<file path="src/rtl/serial_rx.sv">
`default_nettype none
// +--------------------------------------------------------------------------+
// | Module  : serial_rx                                                      |
// | Brief   : 8N1 UART receiver, 2-flop input sync, mid-bit sampling.        |
// |           Optional macro RX_MAJORITY_EN: 3-sample majority vote.         |
// | Revision: 1.0  initial release                                           |
// +--------------------------------------------------------------------------+
module serial_rx #(
   parameter int DIVISOR    = 868,
   parameter int DATA_WIDTH = 8
) (
   input  logic                  clk_in,
   input  logic                  rst_in,
   input  logic                  data_in,
   output logic [DATA_WIDTH-1:0] data_out,
   output logic                  valid_out,
   output logic                  frame_err_out,
   output logic                  busy_out
);

   localparam int HALF        = DIVISOR / 2;
   localparam int COUNT_WIDTH = $clog2(DIVISOR + 1);
   localparam int IND_WIDTH   = (DATA_WIDTH > 1) ? $clog2(DATA_WIDTH) : 1;

   typedef enum logic [1:0] {
      S_IDLE  = 2'd0,
      S_START = 2'd1,
      S_DATA  = 2'd2,
      S_STOP  = 2'd3
   } state_t;

   state_t                  r_state, w_state_nxt;
   logic                    r_sync1, r_rx_s;
   logic [COUNT_WIDTH-1:0]  r_count, w_count_nxt;
   logic [IND_WIDTH-1:0]    r_ind, w_ind_nxt;
   logic [DATA_WIDTH-1:0]   r_shift, w_shift_nxt;
   logic [DATA_WIDTH-1:0]   r_data, w_data_nxt;
   logic                    r_valid, w_valid_nxt;
   logic                    r_ferr, w_ferr_nxt;
   logic                    r_armed, w_armed_nxt;
   logic                    w_sample;

`ifdef RX_MAJORITY_EN
   // Two previous rx_s values; majority with the current one rejects single-cycle glitches.
   logic [1:0] r_hist;

   always_ff @(posedge clk_in) begin
      if (rst_in) begin
         r_hist <= 2'b11;
      end else begin
         r_hist <= {r_hist[0], r_rx_s};
      end
   end

   assign w_sample = (r_rx_s & r_hist[0]) | (r_rx_s & r_hist[1]) | (r_hist[0] & r_hist[1]);
`else
   assign w_sample = r_rx_s;
`endif

   always_comb begin
      w_state_nxt = r_state;
      w_count_nxt = r_count;
      w_ind_nxt   = r_ind;
      w_shift_nxt = r_shift;
      w_data_nxt  = r_data;
      w_valid_nxt = 1'b0;
      w_ferr_nxt  = 1'b0;
      case (r_state)
         S_IDLE: begin
            if (!r_rx_s && r_armed) begin
               w_state_nxt = S_START;
               w_count_nxt = '0;
            end
         end
         S_START: begin
            if (r_count == COUNT_WIDTH'(HALF)) begin
               w_count_nxt = '0;
               w_ind_nxt   = '0;
               w_state_nxt = w_sample ? S_IDLE : S_DATA;
            end else begin
               w_count_nxt = r_count + COUNT_WIDTH'(1);
            end
         end
         S_DATA: begin
            if (r_count == COUNT_WIDTH'(DIVISOR)) begin
               w_shift_nxt[r_ind] = w_sample;
               w_count_nxt        = '0;
               if (r_ind == IND_WIDTH'(DATA_WIDTH - 1)) begin
                  w_state_nxt = S_STOP;
               end else begin
                  w_ind_nxt = r_ind + IND_WIDTH'(1);
               end
            end else begin
               w_count_nxt = r_count + COUNT_WIDTH'(1);
            end
         end
         S_STOP: begin
            if (r_count == COUNT_WIDTH'(DIVISOR)) begin
               if (w_sample) begin
                  w_data_nxt  = r_shift;
                  w_valid_nxt = 1'b1;
               end else begin
                  w_ferr_nxt = 1'b1;
               end
               w_state_nxt = S_IDLE;
               w_count_nxt = '0;
            end else begin
               w_count_nxt = r_count + COUNT_WIDTH'(1);
            end
         end
         default: begin
            w_state_nxt = S_IDLE;
            w_count_nxt = '0;
         end
      endcase

      // A framing error disarms until the line is seen high, so a held break cannot retrigger.
      w_armed_nxt = r_armed;
      if (w_ferr_nxt) begin
         w_armed_nxt = 1'b0;
      end else if (r_rx_s) begin
         w_armed_nxt = 1'b1;
      end
   end

   always_ff @(posedge clk_in) begin
      if (rst_in) begin
         r_state <= S_IDLE;
         r_sync1 <= 1'b1;
         r_rx_s  <= 1'b1;
         r_count <= '0;
         r_ind   <= '0;
         r_shift <= '0;
         r_data  <= '0;
         r_valid <= 1'b0;
         r_ferr  <= 1'b0;
         r_armed <= 1'b1;
      end else begin
         r_state <= w_state_nxt;
         r_sync1 <= data_in;
         r_rx_s  <= r_sync1;
         r_count <= w_count_nxt;
         r_ind   <= w_ind_nxt;
         r_shift <= w_shift_nxt;
         r_data  <= w_data_nxt;
         r_valid <= w_valid_nxt;
         r_ferr  <= w_ferr_nxt;
         r_armed <= w_armed_nxt;
      end
   end

   assign data_out      = r_data;
   assign valid_out     = r_valid;
   assign frame_err_out = r_ferr;
   assign busy_out      = (r_state != S_IDLE);

endmodule
`default_nettype wire

</file>
<file path="config.mk">
export PLATFORM = asap7
export DESIGN_NAME = serial_rx
export DESIGN_NICKNAME = d
export VERILOG_FILES = /design/src/rtl/serial_rx.sv
export SDC_FILE = /design/constraint.sdc
export NUM_CORES = 1
export LEC_CHECK = 0
export CORE_MARGIN = 1
export CORE_UTILIZATION = 59
export CORNER = TC
export DETAILED_ROUTE_END_ITERATION = 10
export DONT_BUFFER_PORTS = 1
export GPL_TIMING_DRIVEN = 1
export PLACE_DENSITY = 0.89
export SLEW_MARGIN = 20
export SYNTH_ARGS = -nofsm -noshare
export SYNTH_HDL_FRONTEND = slang
export SYNTH_SLANG_ARGS = --single-unit
</file>
<file path="constraint.sdc">
# times in ps, capacitances in fF
create_clock -name clk_in -period 410 [get_ports clk_in]
set_input_delay 20.5 -clock clk_in [delete_from_list [all_inputs] [get_ports clk_in]]
set_output_delay 20.5 -clock clk_in [all_outputs]
set_load 5 [all_outputs]
</file>
# ---- Word level (Yosys, flattened, before mapping)
# Cells that the tools add are included.
# W data, S select, Z words.
dict set report word_totals {
  memories 0
  romBits 0
  input_bits 3
  ram_bits 0
  output_inout_bits 11
  latch_bits 0
  reg_bits 36
}
dict set report classes {
  add_sub_neg 2
  n_bitwise 2
  magnitude_cmp 2
  div 0
  n_reduce_logical 13
  n_mux 24
  multipliers 0
  eq_ne 12
  shifts 0
}
# op count
set ops {}
lappend ops {{$mux W10} 3}
lappend ops {{$pmux W10 S3} 1}
lappend ops {{$mux W2} 6}
lappend ops {{$ne A2 B2 Y1 const B} 6}
lappend ops {{$add A10 B1 Y10 const B} 1}
lappend ops {{$eq A10 B10 Y1 const B} 1}
lappend ops {{$eq A10 B9 Y1 const B} 1}
lappend ops {{$mux W3} 3}
lappend ops {{$bwmux W8} 1}
lappend ops {{$pmux W2 S4} 1}
lappend ops {{$mux W1} 7}
lappend ops {{$pmux W3 S2} 1}
lappend ops {{$reduce_bool A2 Y1} 3}
lappend ops {{$reduce_and A5 Y1} 1}
lappend ops {{$eq A2 B2 Y1 const B} 2}
lappend ops {{$lt A3 B4 Y1 const B} 1}
lappend ops {{$reduce_and A4 Y1} 1}
lappend ops {{$add A3 B1 Y3 const B} 1}
lappend ops {{$demux W1 S3} 1}
lappend ops {{$eq A3 B3 Y1 const B} 1}
lappend ops {{$ge A3 B1 Y1 const B} 1}
lappend ops {{$reduce_and A3 Y1} 1}
lappend ops {{$reduce_or A3 Y1} 1}
lappend ops {{$eq A2 B1 Y1 const B} 1}
lappend ops {{other kinds (6)} 8}

# ---- Logic depth before layout (Yosys ltp)
# Gate-level depths: netlist of run 1.
dict set report logic_depth {
  depth_word 5
  ltp_mapped 8
}

# ---- Worst setup path before layout of run 1
# No wires, ideal clock.
dict set report synth_timing {
  kind {flip-flop to flip-flop}
  from {register r_count[0]}
  to {register r_data[0], in the netlist data_out[0]}
  required_time_ps 389.9
  setup_time_ps 20.1
  n_path_buf 3
  arrival_ps 254.8
  path_slack_ps 135.1
  path_stages_with_launch 9
  path_cell_list {DFFHQNx1 > NAND2x1 > OR2x2 > BUFx2 > OR4x1 > BUFx6f > BUFx12f > NAND2x1 > OA211x2}
}
dict set report synth_via {
  elab_chain_cells 2
}
# item line
set synth_rtl {}
lappend synth_rtl {{from (decl)} 34} ;# logic [COUNT_WIDTH-1:0] r_count, w_count_nxt;
lappend synth_rtl {{from (signal assigned)} 142} ;# r_count <= w_count_nxt;
lappend synth_rtl {{$eq A10 B10 Y1} 98} ;# if (r_count == COUNT_WIDTH'(DIVISOR)) begin
lappend synth_rtl {{$reduce_and A3 Y1 (no source line)} -}
lappend synth_rtl {{to (signal assigned)} 145} ;# r_data <= w_data_nxt;
lappend synth_rtl {{to (decl)} 37} ;# logic [DATA_WIDTH-1:0] r_data, w_data_nxt;
# Every way passes these cells.
# A chain may end at the register's enable or synchronous reset.

# ---- Worst setup path in the final report of run 1
dict set report layout_timing {
  from {register r_count[4]}
  to {register r_data[7], in the netlist data_out[7]}
}
# The elaborated chain is that of the path after synthesis.

==> flow_summary.yaml, run 1 <==
outcome:
  status: "finished clean"
yosys:
  netlist_area_sq_um: 27.2
  yosys-top-cells-area: "DFFHQNx1, OA21x2, NAND2x1, INVx1, AND3x1"
  syn_inst: 216
  ys_seq_elements: 36
  synthArstFlopShare_pct: 0
  yosysTopAreaCell: "DFFHQNx1"
  synth.avg_cell_area_sq_um: 0.126
  yosysSeqAreaShare_pct: 38.6
  synth_nets: 219
  synth_cell_types: 30
  yosysWarnings: 1
  yosys.area.top_type_share_pct: 38.6
  synthFlopType: "DFFHQNx1"
setup_path:
  cp_max_fo: 16
  worstSetupPathType: "reg2reg"
  r2r-start: "r_count[4]"
  r2r_setup_slack_ps: 101
  required_ps: 449
  r2r_end: "data_out[7]"
  cp.arrival_ps: 348
  startpoint_type: "register"
  crit_path_end_kind: "register"
  worst_r2r_path_depth: 5
final_layout:
  design_area_sq_um: 28.3
  area_delta_synth_final_pct: 4.02
  layout.nets: 219
  nFillCells: 228
  final_util_pct: 64.7
  drive_above_1_share_pct: 29.6
  antenna_cells: 0
sta:
  worst_pin_slew_ps: 134
  period_needed_ps: 309
  fin_crit_sh_pct: 75.4
  rsz0062_at_grt: "no"
  maxSlewViolCount: 0
  relSlewSlack_pct: 58.1
  setup_viol: 0
  fin_skew_ps: 4.26
  hold_viol: 0
  max_freq_mhz: 3240
  setup_tns_ps: 0
global_routing:
  overflow: 0
  grt_pass1_wl_um: 713
  grt_use_total_pct: 7.09
  grt_pass1_vias: 1649
  grt_max_degree: 22
clocking:
  cts_made_buffers: 5
  numClockSinks: 36
  clk_path_buf_depth: 2
  clk_pin_slew_worst_paths_ps: 32
  cts_tree: "built"
  htree_num_levels: 2
  cts_root_buffer: "BUFx2"
  insertion_delay_ps: 52
  cts_setup_buffers: 0
worst_hold_path:
  holdPathEnd: "valid_out"
  worstHoldStart: "rst_in"
  min_path_cells: 3
  worstHoldPathType: "in2reg"
run:
  maxCapViolCount: 0
die:
  dieArea_sq_um: 77.2
  ios: 14
  core-area_sq_um: 43.7
  die_h_um: 8.79
  die_x_um: 8.79
  start_util_pct: 62.2
  rows: 24
route:
  drtIter0Drc: 77
  vias_per_cell: 6.61
  drtAntennaViolNets: 0
  drc: 0
  totalWireLength_um: 404
  wl_per_cell_um: 1.53
  dr.pass1.iters: 4
  via_count: 1744
placement:
  port_buffers: 0
  place_congestion: 0.481
  place_area_sq_um: 27.3
  dp_hpwl_um: 300
pwr:
  peakVddDrop_mv: 1.49
  leakagePower_uw: 0.0254
  power.density_nw_per_um2: 6230
-- cell usage in the layout, fill, tap and decap left out --
cell type	count
OA31x2	3
NAND2x1	20
NOR2x1	4
AND4x1	2
INVx1	34
AND2x2	7
OR4x1	3
DFFHQNx1	36
AO21x1	3
XNOR2x2	2
BUFx4f	2
OR3x1	13
AND5x1	3
XOR2x2	1
OR5x1	6
OR2x2	7
AO32x1	1
OA21x2	19
NOR3x1	4
BUFx2	10
AND3x1	14
AOI21x1	2
OAI21x1	7
OR2x4	1
OA211x2	10
NAND2x2	1
OR4x2	1
-- per-stage QoR --
step / std cells / hold WS (ps) / worst slack, ps / total power [uW]
floorplan: 216 / 30.6 / 135 / 127
global placement: 252 / 16.1 / 111 / 126
detailed placement: 252 / 16.7 / 105 / 126
CTS: 264 / 3.42 / 102 / 177
global route: 264 / 1.27 / 86.9 / 180
finish: 264 / 3.23 / 101 / 176
-- sequential cells by signal, indices dropped and copies added, names as in the netlist --
signal         count
r_rx_s             1
r_state            2
data_out           8
r_shift            8
r_count           10
r_armed            1
r_ind              3
frame_err_out      1
valid_out          1
r_sync1            1
-- area by class of cell --
class / count / area, sq um / share of cell area [%]
sequential: 36 / 10.5 / 37.1
timing repair buffer: 5 / 0.365 / 1.29
multi-input combinational: 134 / 13.9 / 49.3
inverter: 34 / 1.49 / 5.26
clock buffer: 7 / 0.598 / 2.11
tap: 48 / 1.40 / 4.95
-- metal layers --
| metal | wire [um] | share of wire [%] | global-route usage, % | up-vias |
|---|---|---|---|---|
| M7 | 0 | 0 | 0 | - |
| M6 | 0 | 0 | 0 | 0 |
| M5 | 9 | 2.2 | 2.13 | 0 |
| M4 | 30 | 7.4 | 2.41 | 13 |
| M3 | 202 | 50 | 14.3 | 75 |
| M2 | 161 | 40 | 15.5 | 926 |
| M1 | - | - | - | 730 |
-- critical path, cell delays in order, from the launching register on --
cell	delay, ps
DFFHQNx1	69
INVx1	20
OR4x2	58
OR4x1	89
NAND2x1	26
OA211x2	30
-- cells in the mapped netlist, drive strengths merged, types with 2 or more instances --
| cell type | number |
|---|---|
| AND3 | 14 |
| OA31 | 3 |
| OAI21 | 7 |
| OR3 | 13 |
| DFFHQN | 36 |
| AOI21 | 2 |
| OR2 | 8 |
| OR4 | 4 |
| INV | 34 |
| AND5 | 3 |
| AND4 | 2 |
| AND2 | 7 |
| NAND2 | 21 |
| NOR2 | 4 |
| OR5 | 6 |
| XNOR2 | 2 |
| AO21 | 3 |
| BUF | 12 |
| OA211 | 10 |
| NOR3 | 4 |
| OA21 | 19 |
-- report_power, final --
part,total (uW),internal (uW),switching [uW]
Clock,54.0,21.3,32.7
Combinational,14.3,6.16,8.13
Sequential,108,105,2.91
Total,176,133,43.8
-- cells by family (layout without fill, tap and decap cells) --
logic type,count (synthesis),count (layout),synth area share (%)
XOR/XNOR,3,3,1.77
AND/OR/NAND/NOR,86,86,30.4
buffers and inverters,46,46,10.1
AO/OA/AOI/OAI,45,45,19.1
flip-flops,36,36,38.6
-- worst max path at each step --
stage | from | to | depth (start not counted)
finish | r_count[4] | data_out[7] | 5
detailed placement | r_count[4] | data_out[5] | 5
CTS | r_count[4] | data_out[5] | 5
floorplan | r_count[0] | data_out[0] | 8
global placement | r_count[4] | data_out[1] | 5
global route | r_count[4] | data_out[1] | 5
-- repair_timing --
item	4_1_cts	5_1_grt
endpoints found under the hold margin	6	0
resized for setup	0	0
hold buffers	5	0
Note: power is estimated with default switching activity, not from simulation.
==> run 2: changes to the inputs <==
CORE_UTILIZATION = 56   (was 59)
clock period = 275 ps   (was 410 ps; I/O delays follow)
==> flow_summary.yaml, run 2 (synthesis gave the netlist of run 1 again) <==
setup_path:
  r2r-start: "r_count[4]"
  worst_r2r_path_depth: 6
  crit_path_max_incr_delay_ps: 64
  r2r_setup_slack_ps: 9
  r2r_end: "data_out[6]"
  critical_path.cell_chain: "INVx1 > OR4x2 > OR4x1 > BUFx6f > NAND2x1 > OA211x2"
  worst_setup_path_startpoint: "r_count[4]"
  crit_path_end_kind: "register"
  cp_top_family: "simple AND/OR/NAND/NOR gates"
  startpoint_type: "register"
  cp_max_fo: 16
  path_depth: 6
  required_ps: 317
  worstSetupPathType: "reg2reg"
  cp.arrival_ps: 308
  cp_num_buf_inv: 2
  crit_end: "data_out[6]"
  worst_path_max_delay_cell: "DFFHQNx1"
sta:
  relSlewSlack_pct: 73.5
  fin_skew_ps: 4.83
  worst_pin_slew_ps: 84.9
  max_freq_mhz: 3760
  hold_slack_ps: 7.92
  hold_viol: 0
  fin_crit_sh_pct: 96.8
  period_needed_ps: 266
  maxSlewViolCount: 0
  setup_tns_ps: 0
  setup_viol: 0
  rsz0062_at_grt: "no"
die:
  ios: 14
  start_util_pct: 58.3
  die_h_um: 8.97
  core-area_sq_um: 46.7
  die_x_um: 8.97
  dieArea_sq_um: 80.4
  rows: 25
pwr:
  power.density_nw_per_um2: 8910
  leakagePower_uw: 0.0282
  p_total_uw: 265
  peakVddDrop_mv: 2.31
clocking:
  clk_pin_slew_worst_paths_ps: 35
  cts_made_buffers: 5
  cts_root_buffer: "BUFx2"
  insertion_delay_ps: 53
  clk_path_buf_depth: 2
  htree_num_levels: 2
  cts_tree: "built"
  cts-resized-gates: 0
  numClockSinks: 36
final_layout:
  final_util_pct: 63.8
  antenna_cells: 0
  layout_common_cells: "DFFHQNx1, INVx1, NAND2x1"
  final_common_cell: "DFFHQNx1"
  layout.nets: 235
  area_delta_synth_final_pct: 9.49
  largest_reg_flops: 10
  regMostFlops: "r_count"
  drive_above_1_share_pct: 34.8
run:
  maxCapViolCount: 0
route:
  drtAntennaViolNets: 0
  vias_per_cell: 6.43
  wl_per_cell_um: 1.49
  dr.pass1.iters: 3
  drc: 0
  drtIter0Drc: 12
  totalWireLength_um: 421
  via_count: 1820
placement:
  port_buffers: 0
  dp_hpwl_um: 318
  place_congestion: 0.493
global_routing:
  grt_pass1_wl_um: 728
  grt_use_m2_pct: 15.0
  grt_max_degree: 17
  grt_use_total_pct: 7.17
  overflow: 0
  grt_busiest_layer: "M2"
  use_m4_pct: 2.57
  grt_pass1_vias: 1735
  grt_util_m3_pct: 14.9
outcome:
  status: "finished clean"
worst_hold_path:
  worstHoldPathType: "in2reg"
  min_path_cells: 4
-- run 2: changes by cell type in the layout (fill, tap and decap cells not counted), sizes merged --
cell	change
INV	+3
BUF	+14
-- run 2: worst min path at each step --
stage                 start          to  slack (ps)
finish               rst_in  r_state[1]           8
global route         rst_in  r_state[1]           7
CTS                  rst_in  r_state[1]           7
detailed placement   rst_in  r_shift[0]          10
global placement     rst_in  r_shift[0]           9
floorplan           data_in     r_sync1          24
-- run 2: area by class of cell --
cell class,count,area (sq um)
fillers,232,16.9
multi-input cells,134,13.9
flip-flops and latches,36,10.5
repair buffers,21,1.81
inverters,34,1.49
well taps,50,1.46
clock buffers,5,0.365
clock inverters,3,0.219
-- run 2: stage by stage --
step	setup WS, ps	std cells	area [sq um]
floorplan	0.129	216	27.2
global placement	17.4	269	28.8
detailed placement	12.8	269	28.8
CTS	10.7	283	29.8
global route	3.34	283	29.8
finish	8.89	283	29.8
-- run 2: where the power goes --
part | internal [uW] | switching (uW)
Sequential | 157 | 2.75
Clock | 23.0 | 53.6
Combinational | 14.0 | 15.4
Total | 194 | 71.8
-- run 2: tightest hold or removal path, delay by kind of cell --
kind	cells	cell delay [ps]
buffers and inverters	2	37
AND/OR/NAND/NOR	1	13
AO/OA/AOI/OAI	1	16
-- run 2: timing repair --
item                                   4_1_cts  5_1_grt
hold buffers                                 6        0
setup buffers                                0        0
endpoints found under the hold margin        8        0
-- run 2: per-layer routing --
| metal | up-vias | wire length [um] |
|---|---|---|
| M1 | 763 | - |
| M2 | 954 | 163 |
| M3 | 85 | 211 |
| M4 | 18 | 35 |
| M5 | 0 | 11 |
| M6 | 0 | 0 |
| M7 | - | 0 |
==> run 3: changes to the inputs <==
RECOVER_POWER = 100   (was default)
==> flow_summary.yaml, run 3 (synthesis gave the netlist of run 1 again) <==
sta:
  setup_ws_ps: 9.30
  fin_skew_ps: 4.82
  maxSlewViolCount: 0
  max_freq_mhz: 3760
  setup_viol: 0
  period_needed_ps: 266
  hold_slack_ps: 9.32
  hold_viol: 0
  fin_crit_sh_pct: 96.6
  setup_tns_ps: 0
  rsz0062_at_grt: "no"
  relSlewSlack_pct: 73.2
  worst_pin_slew_ps: 85.7
setup_path:
  worstSetupPathType: "reg2reg"
  cp.arrival_ps: 307
  worst_r2r_path_depth: 6
  crit_path_end_kind: "register"
  required_ps: 317
  startpoint_type: "register"
  cp_max_fo: 16
global_routing:
  grt_use_total_pct: 7.17
  grt_pass1_vias: 1735
  overflow: 0
  grt_pass1_wl_um: 728
  grt_max_degree: 17
clocking:
  cts_setup_buffers: 0
  cts-resized-gates: 0
  insertion_delay_ps: 52
  clk_path_buf_depth: 2
  clk_pin_slew_worst_paths_ps: 35
  postCtsHoldBufs: 6
  cts_tree: "built"
  numClockSinks: 36
  htree_num_levels: 2
  cts_root_buffer: "BUFx2"
  cts_made_buffers: 5
route:
  drtIter0Drc: 15
  vias_per_cell: 6.53
  totalWireLength_um: 422
  drtAntennaViolNets: 0
  drc: 0
  wl_per_cell_um: 1.49
  dr.pass1.iters: 3
  via_count: 1849
placement:
  post-place-ws_ps: 12.8
  place_congestion: 0.493
  dp_hpwl_um: 318
  place_area_sq_um: 28.8
  port_buffers: 0
final_layout:
  design_area_sq_um: 29.7
  layout.nets: 235
  drive_above_1_share_pct: 34.8
  antenna_cells: 0
  nFillCells: 233
  final_common_cell: "DFFHQNx1"
  largest_reg_flops: 10
  area_delta_synth_final_pct: 9.38
  regMostFlops: "r_count"
  layout_common_cells: "DFFHQNx1, INVx1, NAND2x1"
  final_util_pct: 63.7
worst_hold_path:
  worstHoldPathType: "in2reg"
  min_path_cells: 4
pwr:
  power.density_nw_per_um2: 8900
  leakagePower_uw: 0.0281
  peakVddDrop_mv: 2.29
die:
  die_x_um: 8.97
  start_util_pct: 58.3
  core-area_sq_um: 46.7
  ios: 14
  die_h_um: 8.97
  rows: 25
  dieArea_sq_um: 80.4
outcome:
  status: "finished clean"
run:
  maxCapViolCount: 0
-- run 3: critical path, stage by stage (launching register included) --
cell and delay (ps):
DFFHQNx1 64, INVx1 17, OR4x2 58, OR4x1 45, BUFx6f 27, NAND2x1 14
OA211x2 28
-- run 3: stage by stage --
stage / cells / power (uW)
floorplan: 216 / 189
global placement: 269 / 193
finish: 283 / 265
detailed placement: 269 / 193
CTS: 283 / 266
global route: 283 / 273
-- run 3: area by class of cell --
class | instances | area, sq um | area share [%]
clock buffers | 5 | 0.365 | 1.23
multi-input cells | 134 | 13.9 | 46.9
well taps | 50 | 1.46 | 4.90
repair buffers | 21 | 1.78 | 5.98
flip-flops and latches | 36 | 10.5 | 35.3
inverters | 34 | 1.49 | 5.00
clock inverters | 3 | 0.219 | 0.735
-- run 3: path summary, 6_finish.rpt --
path / end / slack (ps) / startpoint
hold reg to reg: r_rx_s / 45 / r_sync1
setup reg to reg: data_out[6] / 9 / r_count[4]
hold / removal: r_state[1] / 9 / rst_in
setup / recovery: data_out[6] / 9 / r_count[4]
-- run 3: routing by layer --
metal,global-route usage [%],routed length (um),vias up
M3,14.9,215,88
M6,0,0,0
M4,2.57,35,10
M1,-,-,763
M2,15.0,162,988
M7,0,0,-
M5,2.31,8,0
-- run 3: report_power, final --
part | total, uW | internal, uW | switching [uW]
clock network | 76.3 | 23.1 | 53.2
registers | 159 | 157 | 2.73
logic | 29.1 | 13.6 | 15.4
total | 265 | 193 | 71.3
